File: config.mk
export PLATFORM = ihp-sg13g2
export DESIGN_NAME = aes_key_sched_flat
export DESIGN_NICKNAME = d
export VERILOG_FILES = /design/src/rtl/aes_key_sched_pkg.sv /design/src/rtl/aes_key_sched_if.sv /design/src/rtl/aes_key_sched_key_word.sv /design/src/rtl/aes_key_sched.sv /design/src/flat_wrapper.sv
export SDC_FILE = /design/constraint.sdc
export NUM_CORES = 1
export LEC_CHECK = 0
export ABC_AREA = 1
export BUFFER_PORTS_ARGS = -buffer_cell sg13g2_buf_2
export CAP_MARGIN = 40
export CORE_ASPECT_RATIO = 1.4
export CORE_MARGIN = 24
export CORE_UTILIZATION = 50
export CTS_CLUSTER_SIZE = 8
export DETAILED_ROUTE_END_ITERATION = 12
export PLACE_DENSITY = 0.73
export SYNTH_ARGS = -nofsm -noshare
export SYNTH_HDL_FRONTEND = slang
export SYNTH_HIERARCHICAL = 1
export SYNTH_SLANG_ARGS = --single-unit
File: constraint.sdc
create_clock -name clk -period 2.78 [get_ports clk]
set_input_delay 0.139 -clock clk [delete_from_list [all_inputs] [get_ports clk]]
set_output_delay 0.139 -clock clk [all_outputs]
set_load 0.01 [all_outputs]
File: src/rtl/aes_key_sched_pkg.sv
`default_nettype none
// ============================================================================
//  Module      : aes_key_sched_pkg
//  Description : Shared types, tables and byte/word helpers for the AES
//                key schedule (AES-128/192/256).
//  Contents    : key_max_t, key_mode_e, NK_TBL, NR_TBL, xtime(), rot_word()
//  Revision    : 1.0 - initial release
// ============================================================================
package aes_key_sched_pkg;

    // Widest cipher key any build of the schedule can carry
    typedef logic [255:0] key_max_t;

    typedef enum logic [1:0] {
        K128 = 2'b00,
        K192 = 2'b01,
        K256 = 2'b10,
        KRSV = 2'b11
    } key_mode_e;

    // Indexed by key_mode; a zero entry marks the reserved encoding
    localparam logic [3:0][3:0] NK_TBL = {4'd0, 4'd8, 4'd6, 4'd4};
    localparam logic [3:0][3:0] NR_TBL = {4'd0, 4'd14, 4'd12, 4'd10};

    // Multiply by x in GF(2^8) modulo x^8+x^4+x^3+x+1
    function automatic logic [7:0] xtime(input logic [7:0] b);
        return {b[6:0], 1'b0} ^ (b[7] ? 8'h1b : 8'h00);
    endfunction

    // Cyclic left rotation by one byte
    function automatic logic [31:0] rot_word(input logic [31:0] w);
        return {w[23:0], w[31:24]};
    endfunction

endpackage
`default_nettype wire

File: src/rtl/aes_key_sched_if.sv
`default_nettype none
// ============================================================================
//  Module      : aes_key_sched_if
//  Description : Round-key delivery bus (valid/ready) from the key schedule
//                to the cipher datapath.
//  Signals     : rk_o     - 128-bit round key {w[4r]..w[4r+3]}
//                rk_idx   - round number r
//                rk_valid - rk_o/rk_idx valid
//                rk_ready - consumer accepts on rk_valid & rk_ready
//  Modports    : master (key schedule), slave (consumer)
//  Revision    : 1.0 - initial release
// ============================================================================
interface aes_key_sched_if #(
    parameter int RND_IDX_W = 4
) ();
    logic [127:0]          rk_o;
    logic [RND_IDX_W-1:0]  rk_idx;
    logic                  rk_valid;
    logic                  rk_ready;

    modport master (output rk_o, output rk_idx, output rk_valid, input rk_ready);
    modport slave  (input rk_o, input rk_idx, input rk_valid, output rk_ready);
endinterface
`default_nettype wire

File: src/rtl/aes_key_sched_key_word.sv
`default_nettype none
// ============================================================================
//  Module      : aes_key_word
//  Description : Combinational key-expansion step for one schedule word
//                (i >= Nk). Chooses the S-box operand and forms
//                w[i] = w[i-Nk] ^ t.
//  Ports       : w_prev - w[i-1]          w_nk  - w[i-Nk]
//                sub_i  - SubWord(sub_o)  rcon  - current round constant
//                pos    - i mod Nk        nk    - 4, 6 or 8
//                sub_o  - S-box operand (0 when unused)
//                w_new  - w[i]
//  Revision    : 1.0 - initial release
// ============================================================================
module aes_key_word
    import aes_key_sched_pkg::*;
(
    input  wire logic [31:0] w_prev,
    input  wire logic [31:0] w_nk,
    input  wire logic [31:0] sub_i,
    input  wire logic [7:0]  rcon,
    input  wire logic [2:0]  pos,
    input  wire logic [3:0]  nk,
    output logic      [31:0] sub_o,
    output logic      [31:0] w_new
);

    logic [31:0] w_t;

    always_comb begin
        sub_o = '0;
        w_t   = w_prev;
        if (pos == 3'd0) begin
            sub_o = rot_word(w_prev);
            w_t   = sub_i ^ {rcon, 24'h000000};
        end else if ((nk == 4'd8) && (pos == 3'd4)) begin
            // AES-256 only: extra SubWord half-way through each group
            sub_o = w_prev;
            w_t   = sub_i;
        end
        w_new = w_nk ^ w_t;
    end

endmodule
`default_nettype wire

File: src/rtl/aes_key_sched.sv
`default_nettype none
// ============================================================================
//  Module      : aes_key_sched
//  Description : AES-128/192/256 key schedule. Produces one schedule word
//                per cycle, groups them four at a time into round keys and
//                hands them out over a valid/ready bus. SubWord is done by
//                an external shared S-box.
//  Ports       : clk, nrst (async, active-low), en (global enable)
//                start, key_mode, key_i  - operation request (IDLE only)
//                sub_o / sub_i           - external S-box word out / back
//                rk_bus (master)         - round key, index, valid/ready
//                busy                    - operation in progress
//                cfg_err                 - pulse on illegal/unsupported mode
//  Revision    : 1.0 - initial release
// ============================================================================
module aes_key_sched
    import aes_key_sched_pkg::*;
#(
    parameter int MAX_KEY_BITS = 256,
    parameter int RND_IDX_W    = 4
) (
    input  wire logic                    clk,
    input  wire logic                    nrst,
    input  wire logic                    en,
    input  wire logic                    start,
    input  wire logic [1:0]              key_mode,
    input  wire logic [MAX_KEY_BITS-1:0] key_i,
    output logic      [31:0]             sub_o,
    input  wire logic [31:0]             sub_i,
    aes_key_sched_if.master              rk_bus,
    output logic                         busy,
    output logic                         cfg_err
);

    localparam int         WIN_W  = MAX_KEY_BITS;
    localparam logic [3:0] NK_MAX = 4'(MAX_KEY_BITS / 32);

    localparam logic [0:0] S_IDLE   = 1'b0;
    localparam logic [0:0] S_EXPAND = 1'b1;

    logic [0:0]           r_state;
    // Word 0 (LSBs) is w[i-1], word k is w[i-1-k]; w[i-Nk] sits at word Nk-1
    logic [WIN_W-1:0]     r_win;
    logic [3:0]           r_nk;
    logic [3:0]           r_nr;
    logic [2:0]           r_pos;      // i mod Nk
    logic [5:0]           r_wcnt;     // i
    logic [1:0]           r_scnt;     // words held in staging
    logic [95:0]          r_stg;
    logic [7:0]           r_rcon;
    logic [RND_IDX_W-1:0] r_round;    // next round number to publish
    logic [127:0]         r_rk;
    logic [RND_IDX_W-1:0] r_rk_idx;
    logic                 r_rk_valid;
    logic                 r_cfg_err;

    key_mode_e            w_mode;
    logic [3:0]           w_mode_nk;
    logic [3:0]           w_mode_nr;
    logic                 w_mode_ok;
    logic [WIN_W-1:0]     w_win_load;
    logic [5:0]           w_total;
    logic                 w_running;
    logic                 w_stall;
    logic                 w_gen;
    logic                 w_accept;
    logic                 w_in_key;
    logic [31:0]          w_prev;
    logic [31:0]          w_nk_word;
    logic [31:0]          w_sub_step;
    logic [31:0]          w_new_step;
    logic [31:0]          w_new;
    logic                 w_last_rk;

    assign w_mode    = key_mode_e'(key_mode);
    assign w_mode_nk = NK_TBL[key_mode];
    assign w_mode_nr = NR_TBL[key_mode];
    assign w_mode_ok = (w_mode != KRSV) && (w_mode_nk <= NK_MAX);

    // Place key word 0 at window word Nk-1 and key word Nk-1 at word 0, so
    // the first Nk cycles simply pass w[i-Nk] through as the key words.
    assign w_win_load = key_i >> {NK_MAX - w_mode_nk, 5'b00000};

    assign w_total   = {r_nr + 4'd1, 2'b00};
    assign w_running = (r_state == S_EXPAND) && (r_wcnt < w_total);
    assign w_stall   = r_rk_valid && !rk_bus.rk_ready;
    assign w_gen     = en && w_running && !w_stall;
    assign w_accept  = en && r_rk_valid && rk_bus.rk_ready;
    assign w_in_key  = r_wcnt < {2'b00, r_nk};
    assign w_last_rk = (r_rk_idx == RND_IDX_W'(r_nr));

    assign w_prev    = r_win[31:0];
    assign w_nk_word = 32'(r_win >> {r_nk - 4'd1, 5'b00000});

    aes_key_word u_key_word (
        .w_prev (w_prev),
        .w_nk   (w_nk_word),
        .sub_i  (sub_i),
        .rcon   (r_rcon),
        .pos    (r_pos),
        .nk     (r_nk),
        .sub_o  (w_sub_step),
        .w_new  (w_new_step)
    );

    assign w_new = w_in_key ? w_nk_word : w_new_step;
    // Derived only from state, so it holds through stalls and en=0
    assign sub_o = (w_running && !w_in_key) ? w_sub_step : 32'h0;

    always_ff @(posedge clk or negedge nrst) begin
        if (!nrst) begin
            r_state    <= S_IDLE;
            r_win      <= '0;
            r_nk       <= '0;
            r_nr       <= '0;
            r_pos      <= '0;
            r_wcnt     <= '0;
            r_scnt     <= '0;
            r_stg      <= '0;
            r_rcon     <= 8'h01;
            r_round    <= '0;
            r_rk       <= '0;
            r_rk_idx   <= '0;
            r_rk_valid <= 1'b0;
            r_cfg_err  <= 1'b0;
        end else if (en) begin
            r_cfg_err <= 1'b0;
            case (r_state)
                S_IDLE: begin
                    if (start) begin
                        if (w_mode_ok) begin
                            r_state <= S_EXPAND;
                            r_win   <= w_win_load;
                            r_nk    <= w_mode_nk;
                            r_nr    <= w_mode_nr;
                            r_pos   <= '0;
                            r_wcnt  <= '0;
                            r_scnt  <= '0;
                            r_stg   <= '0;
                            r_rcon  <= 8'h01;
                            r_round <= '0;
                        end else begin
                            r_cfg_err <= 1'b1;
                        end
                    end
                end
                S_EXPAND: begin
                    if (w_gen) begin
                        r_win  <= {r_win[WIN_W-33:0], w_new};
                        r_wcnt <= r_wcnt + 6'd1;
                        r_pos  <= (r_pos == 3'(r_nk - 4'd1)) ? 3'd0 : r_pos + 3'd1;
                        if (!w_in_key && (r_pos == 3'd0))
                            r_rcon <= xtime(r_rcon);
                        if (r_scnt == 2'd3) begin
                            r_rk     <= {r_stg, w_new};
                            r_rk_idx <= r_round;
                            r_round  <= r_round + 1'b1;
                            r_scnt   <= 2'd0;
                            r_stg    <= '0;
                        end else begin
                            r_stg  <= {r_stg[63:0], w_new};
                            r_scnt <= r_scnt + 2'd1;
                        end
                    end

                    if (w_gen && (r_scnt == 2'd3))
                        r_rk_valid <= 1'b1;
                    else if (w_accept)
                        r_rk_valid <= 1'b0;

                    if (w_accept && w_last_rk)
                        r_state <= S_IDLE;
                end
                default: r_state <= S_IDLE;
            endcase
        end
    end

    assign rk_bus.rk_o     = r_rk;
    assign rk_bus.rk_idx   = r_rk_idx;
    assign rk_bus.rk_valid = r_rk_valid;
    assign busy            = (r_state == S_EXPAND);
    assign cfg_err         = r_cfg_err;

endmodule
`default_nettype wire

File: src/flat_wrapper.sv
// flat-port wrapper written by rule: the top's interface ports become plain ports
module aes_key_sched_flat import aes_key_sched_pkg::*;
#(
    parameter int MAX_KEY_BITS = 256,
    parameter int RND_IDX_W    = 4
)
  (clk, nrst, en, start, key_mode, key_i, sub_o, sub_i, busy, cfg_err, rk_bus_rk_o, rk_bus_rk_idx, rk_bus_rk_valid, rk_bus_rk_ready);
  aes_key_sched_if #(.RND_IDX_W(RND_IDX_W)) rk_bus_i ();
  input  wire logic clk;
  input  wire logic nrst;
  input  wire logic en;
  input  wire logic start;
  input  wire logic [1:0] key_mode;
  input  wire logic [MAX_KEY_BITS-1:0] key_i;
  output logic      [31:0] sub_o;
  input  wire logic [31:0] sub_i;
  output logic busy;
  output logic cfg_err;
  output wire logic [$bits(rk_bus_i.rk_o)-1:0] rk_bus_rk_o;
  output wire logic [$bits(rk_bus_i.rk_idx)-1:0] rk_bus_rk_idx;
  output wire logic [$bits(rk_bus_i.rk_valid)-1:0] rk_bus_rk_valid;
  input wire logic [$bits(rk_bus_i.rk_ready)-1:0] rk_bus_rk_ready;
  assign rk_bus_rk_o = rk_bus_i.rk_o;
  assign rk_bus_rk_idx = rk_bus_i.rk_idx;
  assign rk_bus_rk_valid = rk_bus_i.rk_valid;
  assign rk_bus_i.rk_ready = rk_bus_rk_ready;
  aes_key_sched #(.MAX_KEY_BITS(MAX_KEY_BITS), .RND_IDX_W(RND_IDX_W)) u_core (.clk(clk), .nrst(nrst), .en(en), .start(start), .key_mode(key_mode), .key_i(key_i), .sub_o(sub_o), .sub_i(sub_i), .rk_bus(rk_bus_i), .busy(busy), .cfg_err(cfg_err));
endmodule
==> results by group, run 1 <==
Outcome
  – Status: finished, violations left
  – Failing checks: fanout limit

Clock tree
  – Worst-Skew Late Latency: 330 ps
  – TritonCTS clock tree: built
  – Clk sink count: 516
  – Clock slew at reported path FFs: 20 ps
  – Post CTS Setup Buffer Count: 0
  – H-tree depth: 4
  – CTS max path bufs: 3
  – Clock root buffer master: buf_16
  – Total CTS buffers: 82

GRT
  – Global-route wire length before repair: 210000 µm
  – Pin count of the biggest net entering global routing: 17
  – Initial antenna violation count: 0
  – Vias in the first global route: 28400
  – Overflow after GRT: 0
  – GR Util All Layers: 12.5%

Layout
  – Most common cell after layout, fill and taps aside: nand2_1
  – Share of cells above drive strength 1: 13.2%
  – Final non-filler cell area: 0.0640 mm²
  – Layout area overhead: 14.4%
  – Final core occ: 57.6%
  – Antenna diodes: 0
  – # nets final: 4974
  – Reg area: 0.0253 mm²
  – Multi-input logic area: 0.0247 mm²
  – FILL cells: 6109
  – Most frequent cells in the layout: nand2_1 (1224), dfrbpq_1 (516), buf_1 (506)

Critical path
  – CP Depth: 10
  – Crit Reg-Reg Startpoint: u_core/r_nk[1]$_DFFE_PN0P_
  – Reg2reg end: u_core/r_win[7]$_DFFE_PN0P_
  – CP Capture Point: sub_o[1]
  – WS Path Type: flop to primary output
  – Startpoint types: flop
  – Critical path's slowest cell: nand3_1
  – Worst EP required: 2640 ps
  – Worst Path Buf+Inv: 4
  – Kind of end point of the critical path: primary output
  – Critical Path AT: 2240 ps
  – R2R cell count: 16
  – R2r setup slk: 670 ps
  – CP startpoint: u_core/r_nk[2]$_DFFE_PN0P_
  – CP top delay family: simple AND/OR/NAND/NOR gates
  – Slowest stage delay, CP: 460 ps
  – Critical-path maximum fanout: 8
  – Worst-path cell chain: buf_1, inv_2, nor2_1, nor2_1, nand2_1, nand2b_1, nand3_1, buf_1, nor2b_1, buf_2

Route
  – DRC: 0
  – Initial DRC count: 1929
  – DR vias/cell: 6.20
  – WL/cell: 30.7 µm
  – WL Metal3: 71800 µm
  – TritonRoute pass-1 iters: 5
  – Post-detailed-route count of antenna-violating nets: 0
  – Metal2 WL: 65200 µm
  – Wirelength, routed: 144000 µm
  – DR WL Metal4: 7020 µm
  – Detailed-route via count: 29100

STA
  – Final slew viol count: 0
  – Rel. slew slack: 71.1%
  – Worst Tran Pin Value: 724 ps
  – Hold Slack: 73.7 ps
  – Period utilisation layout: 85.7%
  – Unrepaired setup endpoints after global routing: false
  – Max Clock Freq: 420 MHz
  – Fin. Hold Viols: 0
  – Final min period: 2380 ps
  – Clock skew: 8.24 ps
  – Fin Setup TNS: 0 ps
  – # setup viols final: 0
  – Pins over their fanout limit: 1

Die
  – Row cnt: 104
  – Die height: 444 µm
  – Tapcell Cnt: 0
  – Initial Util: 50.4%
  – Die area: 0.147 mm²
  – Core Area: 0.111 mm²
  – Io pins: 462
  – Die width: 331 µm

Synthesis
  – Post-Syn Instances: 3906
  – Yosys warns: 5
  – Seq/Total Area, Yosys: 45.2%
  – Cell Area, Synth: 0.0559 mm²
  – Yosys cell types: 30
  – Syn_area_per_cell: 14.3 µm²
  – Post-synthesis compound-gate area fraction: 13.2%
  – Mux contribution to synthesized area: 3.18%
  – Post-synthesis simple-gate area fraction: 27.3%
  – Net count after synthesis: 4201
  – Flops & latches, synth: 516
  – Largest family of logic cells by synthesized area: simple AND/OR/NAND/NOR gates
  – Xor and xnor area share after synthesis: 0.467%

Placed design
  – RePlAce Congestion: 0.579
  – Port bufs: 461
  – Detailed placement HPWL: 119000 µm
  – Dpl cell area: 0.0595 mm²

Pwr
  – PD cells: 519 mW/mm²
  – IR drop worst, VDD: 20.8 mV
  – Leak: 3310 nW

Worst hold path
  – Worst hold path type: primary input to flop

Run
  – Max Cap Violations: 0
==> worst min-delay path: stages <==
cell and delay (ps):
buf_2 60, nand2_1 50, o21ai_1 60, nand2_1 30
==> kinds of logic after synthesis <==
kind of cell,after synthesis
and+or+nand+nor,1970
xor gates and xnor gates,18
DFF,516
muxes,98
AOI/OAI and AO/OA,766
other,1
buffers and inverters,537
==> layout make-up <==
type / count / share of cell area, %
sequential: 516 / 39.5
timing repair buffer: 1002 / 12.9
multi-input combinational: 2852 / 38.7
clock inverter: 1 / 0.0170
tie: 1 / 0.0113
inverter: 224 / 1.96
clock buffer: 97 / 6.88
==> power by group <==
group | total (mW) | internal [mW] | switching [mW]
sequential | 15.7 | 14.0 | 1.66
combinational | 10.1 | 4.02 | 6.04
clock | 7.43 | 5.06 | 2.37
total | 33.2 | 23.1 | 10.1
==> per-layer routing <==
layer / up-vias / part of all wire [%] / GRT usage [%]
Metal3: 922 / 50 / 22.3
Metal5: - / 0.17 / 0.0493
Metal2: 13300 / 45 / 27.7
Metal1: 14800 / - / -
Metal4: 17 / 4.9 / 0.499
==> registers in the layout (all words and copies together), names as in the netlist <==
name,cells
u_core/rk_bus.rk_valid,1
u_core/cfg_err,1
u_core/r_round,4
u_core/r_nk,3
u_core/rk_bus.rk_o,128
u_core/r_nr,3
u_core/r_rcon,8
u_core/r_wcnt,6
u_core/r_scnt,2
u_core/rk_bus.rk_idx,4
u_core/r_stg,96
u_core/r_win,256
u_core/r_pos,3
u_core/busy,1
==> worst min-delay path by stage <==
stage | startpoint | endpoint | depth (start not counted)
after floorplan | nrst | u_core/busy$_DFFE_PN0P_ | 0
after global placement | u_core/r_stg[67]$_DFFE_PN0P_ | u_core/r_stg[67]$_DFFE_PN0P_ | 2
after detailed placement | u_core/r_win[248]$_DFFE_PN0P_ | u_core/r_win[248]$_DFFE_PN0P_ | 2
after CTS | rk_bus_rk_ready | u_core/rk_bus.rk_valid$_DFFE_PN0P_ | 4
after global routing | rk_bus_rk_ready | u_core/rk_bus.rk_valid$_DFFE_PN0P_ | 4
final | rk_bus_rk_ready | u_core/rk_bus.rk_valid$_DFFE_PN0P_ | 4
==> timing repair <==
item / 4_1_cts / 5_1_grt
hold buffers: 2 / 0
resized for setup: 0 / 0
endpoints found under the hold margin: 1 / 0
==> Yosys cell counts (all sizes together) <==
master	n	area [µm²]
tielo	1	7.26
nor2	236	1740
or2	1	9.07
nor2b	136	1230
buf	313	4640
inv	224	1250
xnor2	13	189
mux2	98	1780
nor3	33	307
o21ai	464	4210
nand4	4	43.5
a21oi	47	426
nand3b	2	25.4
a22oi	254	2760
xor2	5	72.6
dfrbpq	516	25300
nand2b	77	699
nand3	247	2240
a21o	1	12.7
nand2	1234	8990
==> through the flow <==
stage                     power [mW]  worst slack [ps]  std cells
after floorplan                 22.6              1440       3906
after global placement          25.5               627       4593
after detailed placement        25.7               610       4593
after CTS                       33.1               405       4693
after global routing            34.9               226       4693
final                           33.2               398       4693
Power figures use the tool's default switching activity.
==> run 2, diff against run 1 <==
--- a/config.mk
+++ b/config.mk
@@ -10,10 +10,10 @@
 export CAP_MARGIN = 40
 export CORE_ASPECT_RATIO = 1.4
 export CORE_MARGIN = 24
-export CORE_UTILIZATION = 50
+export CORE_UTILIZATION = 30
 export CTS_CLUSTER_SIZE = 8
 export DETAILED_ROUTE_END_ITERATION = 12
-export PLACE_DENSITY = 0.73
+export PLACE_DENSITY = 0.57
 export SYNTH_ARGS = -nofsm -noshare
 export SYNTH_HDL_FRONTEND = slang
 export SYNTH_HIERARCHICAL = 1
==> run 2 against run 1 <==
Against the previous run:
- the flow still finishes with violations (fanout limit)
- cell count is 0.11% higher
- hold slack better by 33 ps
- non-clock buffer count is 5 higher
- core utilization is 23 points lower
- maximum frequency is 8.9% higher
- total power is 0.93% higher
- global-route usage is 3.3 points lower
- combinational power hardly changed
- sequential cell count stayed put
- clock power is 2% higher
- critical path type unchanged
==> results by group, run 2 (same netlist as run 1, synthesis figures left out) <==
Outcome
  – Status: finished, violations left
  – Failing checks: fanout limit

Route
  – DR vias/cell: 6.21 (+0.28%)
  – DRC: 0 (unchanged)
  – Wirelength, routed: 167000 µm (+16%)
  – TritonRoute pass-1 iters: 5 (unchanged)
  – WL/cell: 35.6 µm (+16%)
  – Initial DRC count: 2053 (+6.4%)
  – Detailed-route via count: 29200 (+0.39%)
  – Post-detailed-route count of antenna-violating nets: 0 (unchanged)

Placed design
  – Port bufs: 461 (unchanged)
  – DP Worst Slack: 546 ps (-64.0 ps)
  – RePlAce Congestion: 0.571 (-1.4%)
  – Dpl cells: 4591 (-0.044%)
  – Detailed placement HPWL: 140000 µm (+18%)
  – Dpl cell area: 0.0595 mm² (about the same)

GRT
  – Metal3 Resource Use GR: 16.4% (-5.9 points)
  – Global-route wire length before repair: 235000 µm (+12%)
  – Initial antenna violation count: 7 (+7)
  – Vias in the first global route: 29000 (+2.0%)
  – Overflow after GRT: 0 (unchanged)
  – GR Util Metal2: 20.6% (-7.1 points)
  – GR Util All Layers: 9.19% (-3.3 points)
  – Metal4 Use GR: 0.117% (-0.38 points)
  – GR peak layer: Metal2
  – Pin count of the biggest net entering global routing: 17 (unchanged)

Layout
  – Layout area overhead: 14.5%
  – Biggest register: u_core/r_win
  – Share of cells above drive strength 1: 13.1% (-0.057 points)
  – Most frequent cells in the layout: nand2_1 (1224), dfrbpq_1 (516), buf_1 (506)
  – Final core occ: 34.7% (-23 points)
  – Most common cell after layout, fill and taps aside: nand2_1
  – Final Non-Filler Cells: 4698 (+0.11%)
  – Final non-filler cell area: 0.0641 mm² (+0.15%)
  – Largest register FFs: 256 (unchanged)
  – # nets final: 4979 (+0.10%)
  – Antenna diodes: 0 (unchanged)

Critical path
  – WS Path Type: flop to primary output
  – Worst Path Buf+Inv: 4 (unchanged)
  – Worst-path cell chain: buf_1, inv_2, nor2_1, nor2_1, nand2_1, nand2b_1, nand3_1, buf_1, nor2b_1, buf_2
  – Slowest stage delay, CP: 420 ps (-40 ps)
  – CP top delay family: simple AND/OR/NAND/NOR gates
  – Critical path's slowest cell: nand3_1
  – Worst EP required: 2640 ps (about the same)
  – Startpoint types: flop
  – Critical Path AT: 2050 ps (-190 ps)
  – Kind of end point of the critical path: primary output
  – Critical-path maximum fanout: 8 (unchanged)

Pwr
  – Pwr Total: 33.5 mW (+0.93%)
  – Leak: 7850 nW (+140%)
  – PD cells: 523 mW/mm² (+0.78%)
  – IR drop worst, VDD: 21.1 mV (+1.7%)

Clock tree
  – Clock root buffer master: buf_16
  – Resized cells post-CTS: 0 (unchanged)
  – Total CTS buffers: 82 (unchanged)
  – H-tree depth: 4 (unchanged)
  – TritonCTS clock tree: built
  – Post CTS Setup Buffer Count: 0 (unchanged)
  – Clock slew at reported path FFs: 30 ps (about the same)
  – Worst-Skew Late Latency: 350 ps (+20 ps)
  – Clk sink count: 516 (unchanged)
  – CTS max path bufs: 3 (unchanged)

Run
  – Max Cap Violations: 0 (unchanged)

STA
  – Fin Setup TNS: 0 ps (unchanged)
  – Pins over their fanout limit: 1 (unchanged)
  – # setup viols final: 0 (unchanged)
  – Clock skew: 10.8 ps (+2.52 ps)
  – Unrepaired setup endpoints after global routing: false
  – Setup WS post-layout: 592 ps (+195 ps)
  – Period utilisation layout: 78.7% (-7.0 points)
  – Final slew viol count: 0 (unchanged)
  – Max Clock Freq: 457 MHz (+8.9%)
  – Fin. Hold Viols: 0 (unchanged)
  – Hold Slack: 107 ps (+32.9 ps)
  – Worst Tran Pin Value: 428 ps (-296 ps)
  – Final min period: 2190 ps (-195 ps)
  – Rel. slew slack: 82.9% (+12 points)

Die
  – Die height: 559 µm (+26%)
  – Die width: 413 µm (+25%)
  – Die area: 0.231 mm² (+57%)
  – Tapcell Cnt: 0 (unchanged)
  – Initial Util: 30.3% (-20 points)
  – Row cnt: 134 (+29%)
  – Core Area: 0.185 mm² (+67%)
  – Io pins: 462 (unchanged)

Worst hold path
  – Worst hold path type: primary input to flop
## run 2: cell types whose count changed in the layout (fill, tap and decap cells not counted), sizes merged
cell / delta
buf: -2
dlygate4sd3: +7
## run 2: worst min-delay path, cell delays in order
cell	delay, ps
buf_2	60
inv_1	50
nor2_1	40
a22oi_1	70
o21ai_1	60
## run 2: report_power, final
| group | internal, mW | switching (mW) |
|---|---|---|
| registers | 14.0 | 1.77 |
| logic | 4.00 | 6.15 |
| clock network | 5.06 | 2.48 |
## run 2: routing by layer
layer | wire (µm) | vias up | part of all wire (%)
Metal5 | 255 | - | 0.15
Metal4 | 5800 | 28 | 3.5
Metal3 | 82500 | 764 | 49
Metal2 | 78500 | 13600 | 47
Metal1 | - | 14800 | -
## run 2: path summary, 6_finish.rpt
path                                         startpoint                       endpoint  slack, ps  cells past startpoint
setup / recovery             u_core/r_nk[2]$_DFFE_PN0P_                      sub_o[20]        590                     10
min in group asynchronous                          nrst   u_core/r_win[91]$_DFFE_PN0P_        180                      1
max in group asynchronous                          nrst   u_core/r_win[22]$_DFFE_PN0P_       1600                      5
setup reg to reg                u_core/busy$_DFFE_PN0P_   u_core/r_wcnt[0]$_DFFE_PN0P_        660                     10
hold reg to reg            u_core/r_stg[80]$_DFFE_PN0P_   u_core/r_stg[80]$_DFFE_PN0P_        290                      2
hold / removal                               key_i[238]  u_core/r_win[238]$_DFFE_PN0P_        110                      5
## run 2: what timing repair did
item | in CTS | in global routing
endpoints found under the hold margin | 8 | 0
setup endpoints to repair | 0 | 0
hold buffers | 9 | 0
## run 2: layout make-up
type	instances	area (µm²)
clock buffers	97	4400
clock inverters	1	10.9
fillers	12200	121000
inverters	224	1250
multi-input cells	2852	24700
flip-flops and latches	516	25300
tie cells	1	7.26
repair buffers	1007	8360
==> run 3, diff against run 2 <==
--- a/config.mk
+++ b/config.mk
@@ -5,7 +5,7 @@
 export SDC_FILE = /design/constraint.sdc
 export NUM_CORES = 1
 export LEC_CHECK = 0
-export ABC_AREA = 1
+export ABC_AREA = 0
 export BUFFER_PORTS_ARGS = -buffer_cell sg13g2_buf_2
 export CAP_MARGIN = 40
 export CORE_ASPECT_RATIO = 1.4
@@ -13,7 +13,7 @@
 export CORE_UTILIZATION = 30
 export CTS_CLUSTER_SIZE = 8
 export DETAILED_ROUTE_END_ITERATION = 12
-export PLACE_DENSITY = 0.57
+export PLACE_DENSITY = 0.59
 export SYNTH_ARGS = -nofsm -noshare
 export SYNTH_HDL_FRONTEND = slang
 export SYNTH_HIERARCHICAL = 1
==> constraint.sdc (replaced) <==
create_clock -name clk -period 1.9 [get_ports clk]
set_input_delay 0.095 -clock clk [delete_from_list [all_inputs] [get_ports clk]]
set_output_delay 0.095 -clock clk [all_outputs]
set_load 0.01 [all_outputs]
==> run 3 against run 2 <==
Against the previous run:
- the run still ends with fanout limit unresolved
- synthesized cell count fell by 19%
- clock power increased by 46%
- hold slack worse by 22 ps
- sequential power rose by 48%
- critical endpoint is now u_core/r_win[16]$_DFFE_PN0P_
- largest cell class unchanged
- sequential cell count did not move
- count of clock-buffer cells in the layout is the same
- non-clock buffer count is 100 higher
- core utilization grew 1.3 points
- design area is 0.88% higher
- global-route usage fell by 0.24 points
==> results by group, run 3 <==
Outcome
  – Status: finished, violations left
  – Failing checks: fanout limit

GRT
  – GR Util All Layers: 8.95% (-0.24 points)
  – Global-route wire length before repair: 222000 µm (-5.4%)
  – Overflow after GRT: 0 (unchanged)
  – Pin count of the biggest net entering global routing: 17 (unchanged)
  – Vias in the first global route: 27300 (-5.7%)
  – Initial antenna violation count: 4 (-3)

Run
  – Max Cap Violations: 0 (unchanged)

Route
  – Initial DRC count: 1694 (-17%)
  – Detailed-route via count: 26300 (-9.7%)
  – DR vias/cell: 6.53 (+5.1%)
  – TritonRoute pass-1 iters: 5 (unchanged)
  – Post-detailed-route count of antenna-violating nets: 0 (unchanged)
  – DRC: 0 (unchanged)
  – WL/cell: 39.4 µm (+11%)
  – Wirelength, routed: 159000 µm (-4.8%)

Synthesis
  – Yosys warns: 5 (unchanged)
  – Cell Area, Synth: 0.0546 mm² (-2.5%)
  – Most frequent cell after synthesis: dfrbpq_1
  – Seq/Total Area, Yosys: 46.3% (+1.1 points)
  – Syn_area_per_cell: 17.2 µm² (+20%)
  – Post-Syn Instances: 3168 (-19%)
  – Yosys cell types: 38 (+27%)
  – Share of the synthesized area in the top cell type: 46.3% (+1.1 points)
  – Net count after synthesis: 3463 (-18%)
  – Flops & latches, synth: 516 (unchanged)
  – Area contributors post-synth: dfrbpq_1 (46%), mux2_1 (9.3%), o21ai_1 (5.1%), a221oi_1 (4.4%), nand2_1 (4.2%)
  – Synth cell count leaders: dfrbpq_1 (516), nand2_1 (313), o21ai_1 (304), mux2_1 (280), nor2_1 (215)
  – Yosys top cell by area: dfrbpq_1
  – Ys flop type: dfrbpq_1

Placed design
  – Port bufs: 461 (unchanged)
  – DP Worst Slack: 79.1 ps (-467 ps)
  – Detailed placement HPWL: 133000 µm (-4.9%)
  – RePlAce Congestion: 0.580 (+1.5%)

Layout
  – # nets final: 4315 (-13%)
  – Final core occ: 36.0% (+1.3 points)
  – Biggest register: u_core/r_win
  – Layout area overhead: 18.4%
  – FILL cells: 11400 (-6.6%)
  – Most common cell after layout, fill and taps aside: buf_2
  – Share of cells above drive strength 1: 17.7% (+4.5 points)
  – Largest register FFs: 256 (unchanged)
  – Most frequent cells in the layout: buf_2 (542), dfrbpq_1 (512), buf_1 (454)
  – Antenna diodes: 0 (unchanged)

STA
  – Worst Tran Pin Value: 426 ps (-2.04 ps)
  – Fin. Hold Viols: 0 (unchanged)
  – Unrepaired setup endpoints after global routing: false
  – Max Clock Freq: 572 MHz
  – Pins over their fanout limit: 1 (unchanged)
  – Final min period: 1750 ps
  – Period utilisation layout: 92.1%
  – Setup WS post-layout: 151 ps (-442 ps)
  – Final slew viol count: 0 (unchanged)
  – Clock skew: 8.55 ps (-2.22 ps)
  – Rel. slew slack: 83.0% (about the same)
  – # setup viols final: 0 (unchanged)
  – Fin Setup TNS: 0 ps (unchanged)
  – Hold Slack: 84.2 ps (-22.4 ps)

Critical path
  – CP Capture Point: u_core/r_win[16]$_DFFE_PN0P_
  – WS Path Type: flop to flop
  – Kind of end point of the critical path: flop
  – R2R cell count: 9 (-1)
  – Reg2reg end: u_core/r_win[16]$_DFFE_PN0P_
  – Critical Path AT: 1980 ps (-70 ps)
  – CP startpoint: u_core/r_nk[3]$_DFFE_PN0P_
  – R2r setup slk: 150 ps (-510 ps)
  – Worst EP required: 2140 ps (-500 ps)
  – Crit Reg-Reg Startpoint: u_core/r_nk[3]$_DFFE_PN0P_
  – Critical-path maximum fanout: 8 (unchanged)
  – Startpoint types: flop

Die
  – Io pins: 462 (unchanged)
  – Die width: 408 µm (-1.1%)
  – Core Area: 0.180 mm² (-2.8%)
  – Die area: 0.226 mm² (-2.2%)
  – Die height: 553 µm (-1.1%)
  – Tapcell Cnt: 0 (unchanged)
  – Row cnt: 132 (-1.5%)
  – Initial Util: 30.4% (+0.10 points)

Clock tree
  – CTS max path bufs: 3 (unchanged)
  – TritonCTS clock tree: built
  – Total CTS buffers: 82 (unchanged)
  – Clock root buffer master: buf_16
  – H-tree depth: 4 (unchanged)
  – Clock slew at reported path FFs: 30 ps (about the same)
  – Clk sink count: 516 (unchanged)
  – Worst-Skew Late Latency: 350 ps (about the same)

Pwr
  – Leak: 7590 nW (-3.3%)
  – IR drop worst, VDD: 16.6 mV (-21%)
  – PD cells: 823 mW/mm² (+57%)
  – Pwr Total: 53.2 mW (+59%)

Worst hold path
  – Worst hold start: key_i[247]
  – Worst hold path type: primary input to flop
## run 3: cell types whose count changed after synthesis, moves of 94 or more
cell and change:
nand2_1 -911, nand3_1 -205, mux2_1 +182, a221oi_1 +166
o21ai_1 -160, a21o_1 +131, a22oi_1 -110, and2_1 +104
nor3_1 +94
## run 3: worst max-delay path, stage by stage, from the launching register on
cell and delay, ps:
dfrbpq_1 220, nor2b_2 140, nand4_1 160, nand2b_2 240, buf_4 220, mux2_1 180
xor2_1 110, nor3_1 150, a221oi_1 70, mux2_1 130
## run 3: cell type report
class	count	area, µm²	area share (%)
Inverter	156	851	1.32
Clock buffer	97	4400	6.81
Timing Repair Buffer	1107	10100	15.6
Clock inverter	1	10.9	0.0168
Tie cell	1	7.26	0.0112
Multi-Input combinational cell	2156	24000	37.1
Sequential cell	516	25300	39.1
## run 3: report_power, final
group          internal [mW]  switching, mW
sequential              21.0           2.43
combinational           8.56           10.3
clock                   7.41           3.54
total                   37.0           16.2
## run 3: cell families (layout without fill, tap and decap cells)
logic type	after synthesis	in the layout	share of synthesized area [%]
XOR/XNOR	40	40	1.06
other	1	1	0.0133
AND/OR/NAND/NOR	925	925	13.9
flip-flops	516	516	46.3
buffers and inverters	495	1361	9.75
multiplexers	308	308	11.3
AO/OA/AOI/OAI	883	883	17.7
## run 3: per-layer routing
metal   vias to the layer above  global-route usage (%)  routed length, µm
Metal2                    12400                    19.0              71400
Metal3                      643                    16.8              83200
Metal5                        -                       0                 36
Metal4                        8                  0.0741               4410
Metal1                    13300                       -                  -
## run 3: worst min-delay path by stage
stage                               endpoint  slack, ps  depth (start not counted)
4_1_cts        u_core/r_win[100]$_DFFE_PN0P_        0.3                          4
3_5_place_dp    u_core/r_stg[78]$_DFFE_PN0P_        280                          2
6_report       u_core/r_win[183]$_DFFE_PN0P_         80                          5
3_3_place_gp   u_core/r_win[154]$_DFFE_PN0P_        270                          2
5_1_grt         u_core/r_win[93]$_DFFE_PN0P_          3                          4
2_1_floorplan        u_core/busy$_DFFE_PN0P_        190                          0
## run 3: metrics by stage
step           instance area (µm²)  instances
2_1_floorplan                54600       3168
6_report                     64600       4034
3_3_place_gp                 59200       3877
4_1_cts                      64600       4030
5_1_grt                      64600       4034
3_5_place_dp                 59200       3877
## run 3: timing repair
action / 4_1_cts / 5_1_grt
endpoints found under the hold margin: 87 / 0
setup buffers: 0 / 4
pin swaps: 0 / 4
setup endpoints to repair: 32 / 34
resized for setup: 6 / 12
hold buffers: 56 / 0
